--- src/rtl/packman_sprite_fetch.sv ---
// Sprite fetch stage for Pac-Man: maps the draw coordinate to a sprite-ROM address,
// registers the ROM colour index with an opaque-hit flag, and runs the chomp animation.
module packman_sprite_fetch #(
    parameter int unsigned SPR_W      = 16,
    parameter int unsigned SPR_H      = 16,
    parameter int unsigned NUM_FRAMES = 3,
    parameter int unsigned FRAME_DIV  = 4,
    parameter int unsigned TRANS_IDX  = 8,
    parameter int unsigned ADDR_W     = 12
) (
    input  logic              Clk,
    input  logic              Reset,
    input  logic [9:0]        DrawX,
    input  logic [9:0]        DrawY,
    input  logic              blank_n,
    input  logic              vsync,
    input  logic [9:0]        PacX,
    input  logic [9:0]        PacY,
    input  logic [1:0]        dir,
    input  logic              moving,
    output logic [ADDR_W-1:0] rom_addr,
    input  logic [3:0]        rom_data,
    output logic [3:0]        index,
    output logic              hit,
    output logic [1:0]        frame
);

    localparam int unsigned     DIV_W      = (FRAME_DIV > 1) ? $clog2(FRAME_DIV) : 1;
    localparam logic [DIV_W-1:0] DIV_LAST  = DIV_W'(FRAME_DIV - 1);
    localparam logic [1:0]      FRAME_LAST = 2'(NUM_FRAMES - 1);
    localparam logic [3:0]      TRANS_V    = 4'(TRANS_IDX);
    localparam logic [10:0]     SPR_W11    = 11'(SPR_W);
    localparam logic [10:0]     SPR_H11    = 11'(SPR_H);

    logic [9:0]        col_s;
    logic [9:0]        row_s;
    logic              in_box_s;
    logic              vs_edge_s;
    logic [ADDR_W-1:0] rom_addr_d, rom_addr_q;
    logic              v1_d, v1_q;
    logic [3:0]        index_d, index_q;
    logic              hit_d, hit_q;
    logic              vsync_q;
    logic [DIV_W-1:0]  div_d, div_q;
    logic [1:0]        frame_d, frame_q;

    // Stage 0/1 next state: box test in 11 bits so a sprite near column 1023 never wraps.
    always_comb begin
        col_s    = DrawX - PacX;
        row_s    = DrawY - PacY;
        in_box_s = blank_n
                 & ({1'b0, DrawX} >= {1'b0, PacX})
                 & ({1'b0, DrawX} <  ({1'b0, PacX} + SPR_W11))
                 & ({1'b0, DrawY} >= {1'b0, PacY})
                 & ({1'b0, DrawY} <  ({1'b0, PacY} + SPR_H11));
        v1_d     = in_box_s;
        if (in_box_s) begin
            rom_addr_d = ADDR_W'(((32'(dir) * NUM_FRAMES + 32'(frame_q)) * SPR_H
                                  + 32'(row_s)) * SPR_W + 32'(col_s));
        end else begin
            rom_addr_d = rom_addr_q;
        end
    end

    // Stage 2 next state: the ROM answer is only meaningful when stage 1 was inside the box.
    always_comb begin
        if (v1_q) begin
            index_d = rom_data;
            hit_d   = (rom_data != TRANS_V);
        end else begin
            index_d = 4'd0;
            hit_d   = 1'b0;
        end
    end

    // Animation next state: steps only on vsync rising edges while moving.
    always_comb begin
        div_d     = div_q;
        frame_d   = frame_q;
        vs_edge_s = vsync & ~vsync_q;
        if (vs_edge_s && moving) begin
            if (div_q == DIV_LAST) begin
                div_d   = '0;
                frame_d = (frame_q == FRAME_LAST) ? 2'd0 : (frame_q + 2'd1);
            end else begin
                div_d   = div_q + DIV_W'(1);
            end
        end else begin
            div_d   = div_q;
            frame_d = frame_q;
        end
    end

    // State registers; reset also discards anything in the pixel pipeline.
    always_ff @(posedge Clk) begin
        if (Reset) begin
            rom_addr_q <= '0;
            v1_q       <= 1'b0;
            index_q    <= 4'd0;
            hit_q      <= 1'b0;
            vsync_q    <= 1'b0;
            div_q      <= '0;
            frame_q    <= 2'd0;
        end else begin
            rom_addr_q <= rom_addr_d;
            v1_q       <= v1_d;
            index_q    <= index_d;
            hit_q      <= hit_d;
            vsync_q    <= vsync;
            div_q      <= div_d;
            frame_q    <= frame_d;
        end
    end

    assign rom_addr = rom_addr_q;
    assign index    = index_q;
    assign hit      = hit_q;
    assign frame    = frame_q;

endmodule

--- config.mk ---
export PLATFORM = ihp-sg13g2
export DESIGN_NAME = packman_sprite_fetch
export DESIGN_NICKNAME = d
export VERILOG_FILES = /design/src/rtl/packman_sprite_fetch.sv
export SDC_FILE = /design/constraint.sdc
export NUM_CORES = 1
export LEC_CHECK = 0
export ABC_AREA = 1
export BUFFER_PORTS_ARGS = -buffer_cell sg13g2_buf_1
export CORE_MARGIN = 20
export CORE_UTILIZATION = 55
export DETAILED_ROUTE_END_ITERATION = 16
export PLACE_DENSITY = 0.86
export SYNTH_ARGS = -nofsm -noshare
export SYNTH_HDL_FRONTEND = slang
export SYNTH_SLANG_ARGS = --single-unit
--- constraint.sdc ---
create_clock -name Clk -period 2.5 [get_ports Clk]
set_clock_uncertainty 0.15 [all_clocks]
set_input_delay 0.375 -clock Clk [delete_from_list [all_inputs] [get_ports Clk]]
set_output_delay 0.375 -clock Clk [all_outputs]
set_load 0.05 [all_outputs]
# After elaboration in Yosys (flattened, before gate mapping)
# Index checks and enable logic that the tools add are counted.
# totals
register_bits	23
input_bits	51
output_inout_bits	19
# op_classes
add_sub_neg	9
mul	1
n_lt_le_gt_ge	4
eq_ne	3
muxes	2
n_bitwise	7
reduce_logical	3
# ops
operator	n
$add A10 B5 Y11 const B	2
$lt A10 B11 Y1	2
$ge A10 B10 Y1	2
$add A12 B10 Y12	1
$sub A10 B10 Y10	1
$add A8 B8 Y8	1
$sub A8 B8 Y8	1
$and A1 B1 Y1	5
$add A2 B1 Y2 const B	2
$add A4 B2 Y4	1
$eq A2 B2 Y1 const B	2
$mul A2 B2 Y4 const B	1
$mux W2	2
$ne A4 B4 Y1 const B	1
$not A1 Y1	2
$reduce_and A2 Y1	1
$reduce_or A2 Y1	1
$logic_and A1 B1 Y1	1

# Longest topological paths before layout
# Gate-level depths: netlist of the first run.
# depth
depth_word	5
ltp_mapped	23

# Least setup slack after synthesis of the first run
# Ideal clock, no wire load.
# synth_path
path_type	input to register
from	input PacX[1]
to	register rom_addr_q[9] (netlist: rom_addr[9])
setup_time_ns	0.124
arrival_ns	1.719
path_slack_ns	0.507
stages	19
path_cell_list	inv_2 -> nor2_1 -> o21ai_1 -> nand2_1 -> nand2_2 -> nand2_2 -> nand2_2 -> nand2_2 -> nand3_1 -> nand3_1 -> nand3_1 -> nand3_1 -> nand2_2 -> a21o_1 -> nand2_2 -> inv_8 -> buf_16 -> o21ai_1 -> a21oi_1
# synth_between
elab_chain_len	5
word_cells_on_any_way	9
classes_between	add/sub (3); order compare (2); bitwise (4)
# synth_rtl
item	line	rtl
start, declared	17	input logic [9:0] PacX,
$add A10 B5 Y11 or $ge A10 B10 Y1 (tied branches)	53, 52	
$lt A10 B11 Y1 or $and A1 B1 Y1 (tied branches)	53, 52	
$and A1 B1 Y1	53	& ({1'b0, DrawX} < ({1'b0, PacX} + SPR_W11))
$and A1 B1 Y1	54	& ({1'b0, DrawY} >= {1'b0, PacY})
$and A1 B1 Y1	55	& ({1'b0, DrawY} < ({1'b0, PacY} + SPR_H11));
end signal, assigned	105	rom_addr_q <= rom_addr_d;
end, declared	39	logic [ADDR_W-1:0] rom_addr_d, rom_addr_q;
# Several ways; a longest one is shown, not always the timed one.
# A chain may end at the register's enable or synchronous reset.

# Worst setup path in the final report of the first run
# layout_path
from	input PacY[0]
to	register rom_addr_q[10] (netlist: rom_addr[10])
# layout_between
elab_chain_len	3
word_cells_on_any_way	8
classes_between	add/sub (4); order compare (2); bitwise (2)
# layout_rtl
item	line	rtl
start, declared	18	input logic [9:0] PacY,
$sub A8 B8 Y8, or another cell as far along	50	row_s = DrawY - PacY;
$add A8 B8 Y8, or another cell as far along	59	+ 32'(row_s)) * SPR_W + 32'(col_s));
$add A12 B10 Y12 or $and A1 B1 Y1 (tied branches)	59, 55	
# Several ways; a longest one is shown, not always the timed one.

==> results_dict.tcl, run 1 <==
set metrics [dict create \
    tap_cells 0 \
    hpwl_um 6770 \
    dieArea_sq_um 16000 \
    finalHoldViolCount 0 \
    hold_class "reg -> reg" \
    grt_pass1_vias 2227 \
    ys.warnings.count 1 \
    syn_area_sq_um 4120 \
    dr.pass1.iters 4 \
    stdcell_count 458 \
    placed_cells 452 \
    final_common_cell "buf_1" \
    synth_cell_types 24 \
    fmax_ghz 0.452 \
    clk_latency_ns 0.18 \
    synthFlopType "dfrbpq_1" \
    drive_gt1_frac 0.0393 \
    status "complete, no violations" \
    max_slew.worst_pin.slew_ns 0.233 \
    wl_um 7610 \
    endpoint "rom_addr[10]" \
    fin_nets 510 \
    p_leak_nw 157 \
    grt_setup_unrepaired "no" \
    initial_utilization 0.576 \
    cts-root-buf "buf_4" \
    die_y_um 127 \
    layout_common_cells "buf_1 (72), inv_1 (67), nand2_1 (55)" \
    clk_pin_slew_worst_paths_ns 0.04 \
    rr_endpoint "rom_addr[10]" \
    cp.required_ns 2.41 \
    cts_resized 0 \
    r2r_slack_ns 0.73 \
    post-cts-setup-buffers 0 \
    setup_tns_ns 0 \
    worstHoldStart "rom_addr[2]" \
    r2r_start "frame[1]" \
    syn_inst 360 \
    setup_viol 0 \
    htree_num_levels 2 \
    fp.dieW_um 127 \
    seq_area_sq_um 1130 \
    cts.sinks 23 \
    pin_count 70 \
    grt-ovfl-total 0 \
    track_usage 0.0664 \
    worst_setup_path_end_kind "register" \
    critPathLaunch "PacY[0]" \
    clk_path_buf_depth 2 \
    fillers 418 \
    routabilityCongestion 0.518 \
    syn_to_final_growth_pct 17.0 \
    slew_headroom 0.907 \
    io_buffer_count 69 \
    rr_worst_depth 13 \
    drv_fanout 0 \
    period_share 0.885 \
    powerDensity_nw_per_um2 202 \
    irDropWorstVdd_mv 2.67 \
    cp_max_fo 8 \
    wl_per_cell_um 16.6 \
    final_core_util 0.674 \
    core.rowCount 22 \
    core_area_sq_um 7150 \
    ant_nets 0 \
    critPathLaunchType "primary input" \
    grt_max_degree 9 \
    ys_ff_latch 23 \
    vias 2242 \
    grt_pass1_wl_um 12600 \
    critPathKind "in -> reg" \
    period_needed_ns 2.21 \
    critPathArrivalTime_ns 2.13 \
    drv_slew 0 \
    grt_antenna_before_repair 0 \
    syn_area_per_cell_sq_um 11.4 \
    drt-initial-drc-count 70 \
    fin_area_sq_um 4820 \
    drc 0 \
    diodes 0 \
    multi_input_comb_area_sq_um 2530 \
    cts_tree "done" \
    seq_area_frac_synth 0.274 \
    maxCapViolations 0 \
    cts_hold_buf 0 \
    cts_buffers 5 \
    drt-vias-per-instance 4.90 \
    dpl-instance-area_sq_um 4740 \
]
where the power goes:
group          total [mW]  switching (mW)  internal (mW)
Sequential          0.507         0.00203          0.505
Combinational       0.315           0.181          0.134
Clock               0.153          0.0779         0.0749
Total               0.975           0.261          0.714
state kept, by name, indices dropped and copies added, names as in the netlist:
register and count:
index 4, v1_q 1, div_q 2, rom_addr 12, frame 2, vsync_q 1, hit 1
cell usage after synthesis (2+ instances only):
master | instances | share of area
inv_1 | 66 | 0.087
nand2_1 | 55 | 0.097
nor2_1 | 43 | 0.076
xnor2_1 | 30 | 0.11
a21oi_1 | 24 | 0.053
dfrbpq_1 | 23 | 0.27
o21ai_1 | 23 | 0.051
nand3_1 | 19 | 0.042
xor2_1 | 16 | 0.056
nor2b_1 | 11 | 0.024
nand2b_1 | 10 | 0.022
nor3_1 | 9 | 0.020
a22oi_1 | 8 | 0.021
nand2_2 | 8 | 0.021
a21o_1 | 4 | 0.012
and2_1 | 2 | 0.0044
nor2_2 | 2 | 0.0053
layout make-up:
| cell class | instances | share of cell area |
|---|---|---|
| Timing Repair Buffer | 72 | 0.108 |
| Tie cell | 23 | 0.0347 |
| Clock inverter | 1 | 0.00113 |
| Clock buffer | 5 | 0.0151 |
| Sequential cell | 23 | 0.234 |
| Inverter | 69 | 0.0821 |
| Multi-Input combinational cell | 265 | 0.525 |
worst max-delay path, stage by stage:
cell	delay [ns]
buf_1	0.06
nor2b_1	0.14
nor2_1	0.08
o21ai_1	0.21
a21o_1	0.18
o21ai_1	0.06
o21ai_1	0.05
nand2_1	0.06
nand3_1	0.04
nand2_1	0.06
nand2_1	0.04
nand2_1	0.05
nand2_1	0.04
nand3_1	0.07
nor2b_1	0.08
nand2_2	0.18
inv_8	0.05
buf_1	0.14
o21ai_1	0.09
a21oi_1	0.07
worst min path at each step:
stage | slack, ns | end | cells past startpoint
finish | 0.14 | rom_addr[2] | 2
global route | 0.16 | rom_addr[2] | 2
CTS | 0.14 | rom_addr[2] | 2
detailed placement | 0.13 | rom_addr[2] | 2
global placement | 0.13 | rom_addr[2] | 2
floorplan | 0.14 | div_q[0] | 2
per-stage QoR:
step / worst slack [ns] / hold slack (ns) / power, mW
after floorplan: 0.507 / 0.139 / 0.763
after global placement: 0.174 / 0.132 / 0.816
after detailed placement: 0.0951 / 0.127 / 0.827
after CTS: 0.286 / 0.141 / 0.978
after global routing: 0.119 / 0.158 / 1.03
final: 0.288 / 0.137 / 0.975
layer usage:
metal / wire length [um] / global-route usage / share of wire / up-vias
Metal1: - / - / - / 1308
Metal2: 4440 / 0.183 / 0.58 / 908
Metal3: 3050 / 0.0943 / 0.40 / 26
Metal4: 123 / 0 / 0.016 / 0
Metal5: 0 / 0 / 0 / -
logic make-up after synthesis:
family,count (synthesis),synth area share
other,1,0.00176
buffers and inverters,71,0.111
AND/OR/NAND/NOR,160,0.315
AO/OA/AOI/OAI,59,0.137
flip-flops,23,0.274
XOR/XNOR,46,0.162
No activity file was read; power rests on OpenSTA's default activity.
==> run 2, diff against run 1 <==
==> constraint.sdc (replaced) <==
create_clock -name Clk -period 2.15 [get_ports Clk]
set_clock_uncertainty 0.15 [all_clocks]
set_input_delay 0.3225 -clock Clk [delete_from_list [all_inputs] [get_ports Clk]]
set_output_delay 0.3225 -clock Clk [all_outputs]
set_load 0.05 [all_outputs]
==> run 2 against run 1 <==
  * Critical path depth grew 1
  * Sequential share of layout area fell by 1.0 points
  * Register-to-register slack worse by 0.34 ns
  * Core utilization increased by 3.1 points
  * Cell area up 4.6%
  * Global-route usage up 0.17 points
  * Clock-buffer cell count unchanged
  * Power is 20% higher
  * Critical path type unchanged
==> results_dict.tcl, run 2 (synthesis results as in run 1) <==
set metrics [dict create \
    period_needed_ns 1.97 \
    setup_tns_ns 0 \
    critPathKind "in -> reg" \
    grt_pass1_vias 2314 \
    cts.sinks 23 \
    rr_worst_depth 13 \
    grt_antenna_before_repair 0 \
    drv_fanout 0 \
    maxCapViolations 0 \
    clk_path_buf_depth 2 \
    max_slew.worst_pin.slew_ns 0.234 \
    fillers 379 \
    rr_endpoint "rom_addr[11]" \
    wl_um 7790 \
    hold_class "reg -> reg" \
    hold_end "rom_addr[5]" \
    fmax_ghz 0.508 \
    placed_cells 466 \
    critPathArrivalTime_ns 1.88 \
    setup_viol 0 \
    ant_nets 0 \
    initial_utilization 0.576 \
    dieArea_sq_um 16000 \
    die_y_um 127 \
    stdcell_count 476 \
    status "complete, no violations" \
    fin_nets 528 \
    r2r_slack_ns 0.39 \
    totalPowerFinal_mw 1.17 \
    io_buffer_count 69 \
    slew_headroom 0.906 \
    core.rowCount 22 \
    diodes 0 \
    hold-path-cell-count 2 \
    vias 2304 \
    routabilityCongestion 0.516 \
    cts_buffers 5 \
    critPathLaunchType "primary input" \
    critPathMaxStageDelay_ns 0.14 \
    crit_chain "buf_2 -> inv_4 -> nor2_2 -> o21ai_1 -> nand2_1 -> nand2_2 -> nand2_2 -> nand2_2 -> nand2_2 -> nand3_1 -> nand3_1 -> nand3_1 -> nand3_1 -> nand2_2 -> a21o_1 -> nand2_2 -> buf_8 -> inv_8 -> buf_2 -> o21ai_1 -> a21oi_1" \
    worst_setup_path_end_kind "register" \
    cpMaxStageDelayCell "nand3_1" \
    largest_reg_flops 12 \
    grt-ovfl-total 0 \
    drc 0 \
    dr.pass1.iters 4 \
    irDropWorstVdd_mv 1.58 \
    drive_gt1_frac 0.0693 \
    layout_common_cells "buf_1 (84), inv_1 (67), nand2_1 (49)" \
    grt_max_degree 9 \
    wl_per_cell_um 16.4 \
    cp_max_fo 8 \
    pin_count 70 \
    path_common_cell "nand2_2" \
    drv_slew 0 \
    hpwl_um 6880 \
    htree_num_levels 2 \
    drt-vias-per-instance 4.84 \
    p_leak_nw 152 \
    syn_to_final_growth_pct 22.3 \
    core_area_sq_um 7150 \
    finalHoldViolCount 0 \
    cts_tree "done" \
    final_common_cell "buf_1" \
    clk_latency_ns 0.19 \
    cts-root-buf "buf_4" \
    clk_pin_slew_worst_paths_ns 0.04 \
    drt-initial-drc-count 78 \
    r2r_start "frame[1]" \
    period_share 0.915 \
    powerDensity_nw_per_um2 232 \
    cp.required_ns 2.06 \
    tap_cells 0 \
    track_usage 0.0682 \
    grt_pass1_wl_um 12900 \
    worstHoldStart "rom_addr[5]" \
    fp.dieW_um 127 \
]
## run 2: cell types whose count changed in the layout (fill, tap and decap cells not counted), moves of 2 or more
cell	change
buf_2	+3
nand2_1	-6
nor2_2	+2
buf_1	+12
nor2_1	-2
buf_8	+3
nand2_2	+6
## run 2: metal layers
layer | routed length, um | vias to the layer above | track usage | part of all wire
Metal5 | 0 | - | 0 | 0
Metal4 | 91 | 0 | 0 | 0.012
Metal1 | - | 1345 | - | -
Metal2 | 4680 | 932 | 0.190 | 0.60
Metal3 | 3020 | 27 | 0.0952 | 0.39
## run 2: critical path, delay by kind of cell
family                 cells  cell delay [ns]
buffers and inverters      5             0.31
AO/OA/AOI/OAI              4             0.37
AND/OR/NAND/NOR           12             0.88
## run 2: how the worst max path moves through the flow
stage | start | endpoint | slack [ns] | cells after the start
after detailed placement | PacX[0] | rom_addr[11] | -0.07 | 23
after global placement | PacY[0] | rom_addr[2] | 0.02 | 19
after global routing | PacX[0] | rom_addr[11] | -0.002 | 25
final | PacX[0] | rom_addr[1] | 0.18 | 21
after CTS | PacX[0] | rom_addr[11] | 0.12 | 23
after floorplan | PacX[1] | rom_addr[9] | 0.21 | 19
## run 2: layout make-up
cell class              instances  area (sq um)  share of cell area
clock buffers                   5          72.6              0.0144
clock inverters                 1          5.44             0.00108
inverters                      69           396              0.0785
multi-input cells             265          2560               0.509
flip-flops and latches         23          1130               0.224
tie cells                      23           167              0.0331
repair buffers                 90           708               0.140
## run 2: per-stage QoR
step / setup WS, ns / area (sq um) / util / hold WS [ns]
2_1_floorplan: 0.209 / 4280 / - / 0.139
3_3_place_gp: 0.0242 / 4860 / 0.680 / 0.127
3_5_place_dp: -0.0700 / 4860 / 0.680 / 0.135
4_1_cts: 0.118 / 4940 / 0.691 / 0.142
5_1_grt: -0.00229 / 5040 / 0.705 / 0.139
6_report: 0.183 / 5040 / 0.705 / 0.143
## run 2: power breakdown
part / total (mW) / internal [mW] / switching, mW
Clock: 0.173 / 0.0870 / 0.0860
Sequential: 0.590 / 0.587 / 0.00228
Combinational: 0.406 / 0.177 / 0.229
## run 2: what timing repair did
action / in CTS / in global routing
gates resized for setup: 0 / 14
setup buffers: 0 / 4
hold buffers: 0 / 0
setup endpoints to repair: 0 / 10
==> run 3, diff against run 2 <==
--- a/config.mk
+++ b/config.mk
@@ -7,8 +7,10 @@
 export LEC_CHECK = 0
 export ABC_AREA = 1
 export BUFFER_PORTS_ARGS = -buffer_cell sg13g2_buf_1
+export CORE_ASPECT_RATIO = 1.2
 export CORE_MARGIN = 20
 export CORE_UTILIZATION = 55
+export CTS_CLUSTER_SIZE = 8
 export DETAILED_ROUTE_END_ITERATION = 16
 export PLACE_DENSITY = 0.86
 export SYNTH_ARGS = -nofsm -noshare
==> run 3 against run 2 <==
  * Final cell count is the same
  * Power down 1.6%
  * Clock-buffer cell count did not move
  * Global-route usage shrank 0.053 points
  * Critical endpoint is now rom_addr[0]
  * Hold slack about the same
  * Sequential power barely moved
  * Die area increased by 0.18%
  * Via count decreased by 0.17%
  * Highest routed layer unchanged
==> results_dict.tcl, run 3 (synthesis results as in run 1) <==
set metrics [dict create \
    final_common_cell "buf_1" \
    critPathKind "in -> reg" \
    hpwl_um 6920 \
    rr_worst_depth 13 \
    wl_per_cell_um 16.6 \
    grt_pass1_wl_um 12500 \
    critPathLaunch "PacY[1]" \
    core.rowCount 24 \
    dpl-instance-area_sq_um 4820 \
    critPathLaunchType "primary input" \
    grt_setup_unrepaired "yes" \
    syn_to_final_growth_pct 21.7 \
    cts_hold_buf 0 \
    vias 2300 \
    largest_reg_flops 12 \
    setup_viol 0 \
    irDropWorstVdd_mv 2.16 \
    layout_common_cells "buf_1 (85), inv_1 (67), nand2_1 (52)" \
    grt-ovfl-total 0 \
    cts-root-buf "buf_4" \
    slew_headroom 0.903 \
    drv_slew 0 \
    clk_path_buf_depth 2 \
    dieArea_sq_um 16000 \
    wl_um 7880 \
    powerDensity_nw_per_um2 230 \
    route.metal4.wl_um 103 \
    io_buffer_count 69 \
    cp.required_ns 2.06 \
    fp.dieW_um 119 \
    diodes 0 \
    fin_area_sq_um 5010 \
    cts_buffers 5 \
    period_share 0.931 \
    clk_pin_slew_worst_paths_ns 0.04 \
    worst_setup_path_end_kind "register" \
    grt_pass1_vias 2183 \
    hold_class "reg -> reg" \
    tap_cells 0 \
    totalPowerFinal_mw 1.15 \
    finalHoldViolCount 0 \
    wl_metal3_um 2860 \
    ant_nets 0 \
    max_slew.worst_pin.slew_ns 0.243 \
    cts_tree "done" \
    fin_nets 528 \
    endpoint "rom_addr[0]" \
    drc 0 \
    rr_endpoint "rom_addr[11]" \
    r2r_start "frame[1]" \
    die_y_um 135 \
    p_leak_nw 154 \
    cp_max_fo 3 \
    drt-initial-drc-count 98 \
    period_needed_ns 2.00 \
    grt_antenna_before_repair 0 \
    pin_count 70 \
    grt_max_degree 9 \
    drive_gt1_frac 0.0651 \
    dr.pass1.iters 4 \
    htree_num_levels 2 \
    fmax_ghz 0.500 \
    drv_fanout 0 \
    maxCapViolations 0 \
    routabilityCongestion 0.517 \
    status "complete, no violations" \
    hold-worst-slack_ns 0.144 \
    drt-vias-per-instance 4.83 \
    metal2_length_um 4920 \
    critPathArrivalTime_ns 1.91 \
    r2r_slack_ns 0.38 \
    track_usage 0.0676 \
    initial_utilization 0.576 \
    cts.sinks 23 \
    core_area_sq_um 7140 \
    clk_latency_ns 0.18 \
]
==> run 3: cell count changes in the layout (fill, tap and decap cells not counted), moves of 2 or more <==
cell     change
a21oi_1      -2
a21oi_2      +2
buf_8        -2
nand2_1      +3
nand2_2      -3
==> run 3: worst max-delay path, stage by stage <==
cell and delay, ns:
buf_1 0.07, xor2_1 0.15, nor2_2 0.07, o21ai_1 0.15
a21o_1 0.16, o21ai_1 0.05, o21ai_1 0.05, nand2_1 0.07
nand3_1 0.04, nand2_1 0.05, nand2_1 0.04, nand2_1 0.05
nand2_1 0.04, nand3_1 0.07, nor2b_1 0.09, nand2_2 0.14
buf_2 0.12, nor2_2 0.07, inv_1 0.05, a22oi_1 0.06
==> run 3: per-layer routing <==
metal,vias up,global-route usage,part of all wire
Metal2,925,0.202,0.62
Metal3,30,0.0854,0.36
Metal1,1345,-,-
Metal5,-,0,0
Metal4,0,0,0.013
==> run 3: final cells by class <==
class,instances,area (sq um)
timing repair buffer,90,682
inverter,69,396
multi-input combinational,265,2560
clock inverter,1,5.44
tie,23,167
sequential,23,1130
clock buffer,5,72.6
fill,387,2130
==> run 3: worst min path at each step <==
stage / startpoint / to / slack (ns) / depth (start not counted)
after floorplan: div_q[0] / div_q[0] / 0.14 / 2
after global placement: rom_addr[5] / rom_addr[5] / 0.12 / 2
after detailed placement: rom_addr[5] / rom_addr[5] / 0.13 / 2
after CTS: rom_addr[5] / rom_addr[5] / 0.15 / 2
after global routing: rom_data[2] / index[2] / 0.15 / 2
final: rom_addr[5] / rom_addr[5] / 0.14 / 2
==> run 3: repair_timing <==
item / 4_1_cts / 5_1_grt
gates resized for setup: 0 / 11
setup buffers: 0 / 10
setup endpoints to repair: 0 / 9
==> run 3: per-stage QoR <==
step	setup slack [ns]	cells	setup TNS (ns)	utilization
after floorplan	0.209	382	0	-
after global placement	0.0205	460	0	0.675
after detailed placement	-0.0648	460	-0.281	0.675
after CTS	0.137	466	0	0.686
after global routing	-0.0456	476	-0.161	0.701
final	0.149	476	0	0.701
==> run 3: where the power goes <==
| group | switching (mW) | internal [mW] |
|---|---|---|
| Combinational | 0.222 | 0.169 |
| Clock | 0.0823 | 0.0869 |
| Sequential | 0.00223 | 0.588 |
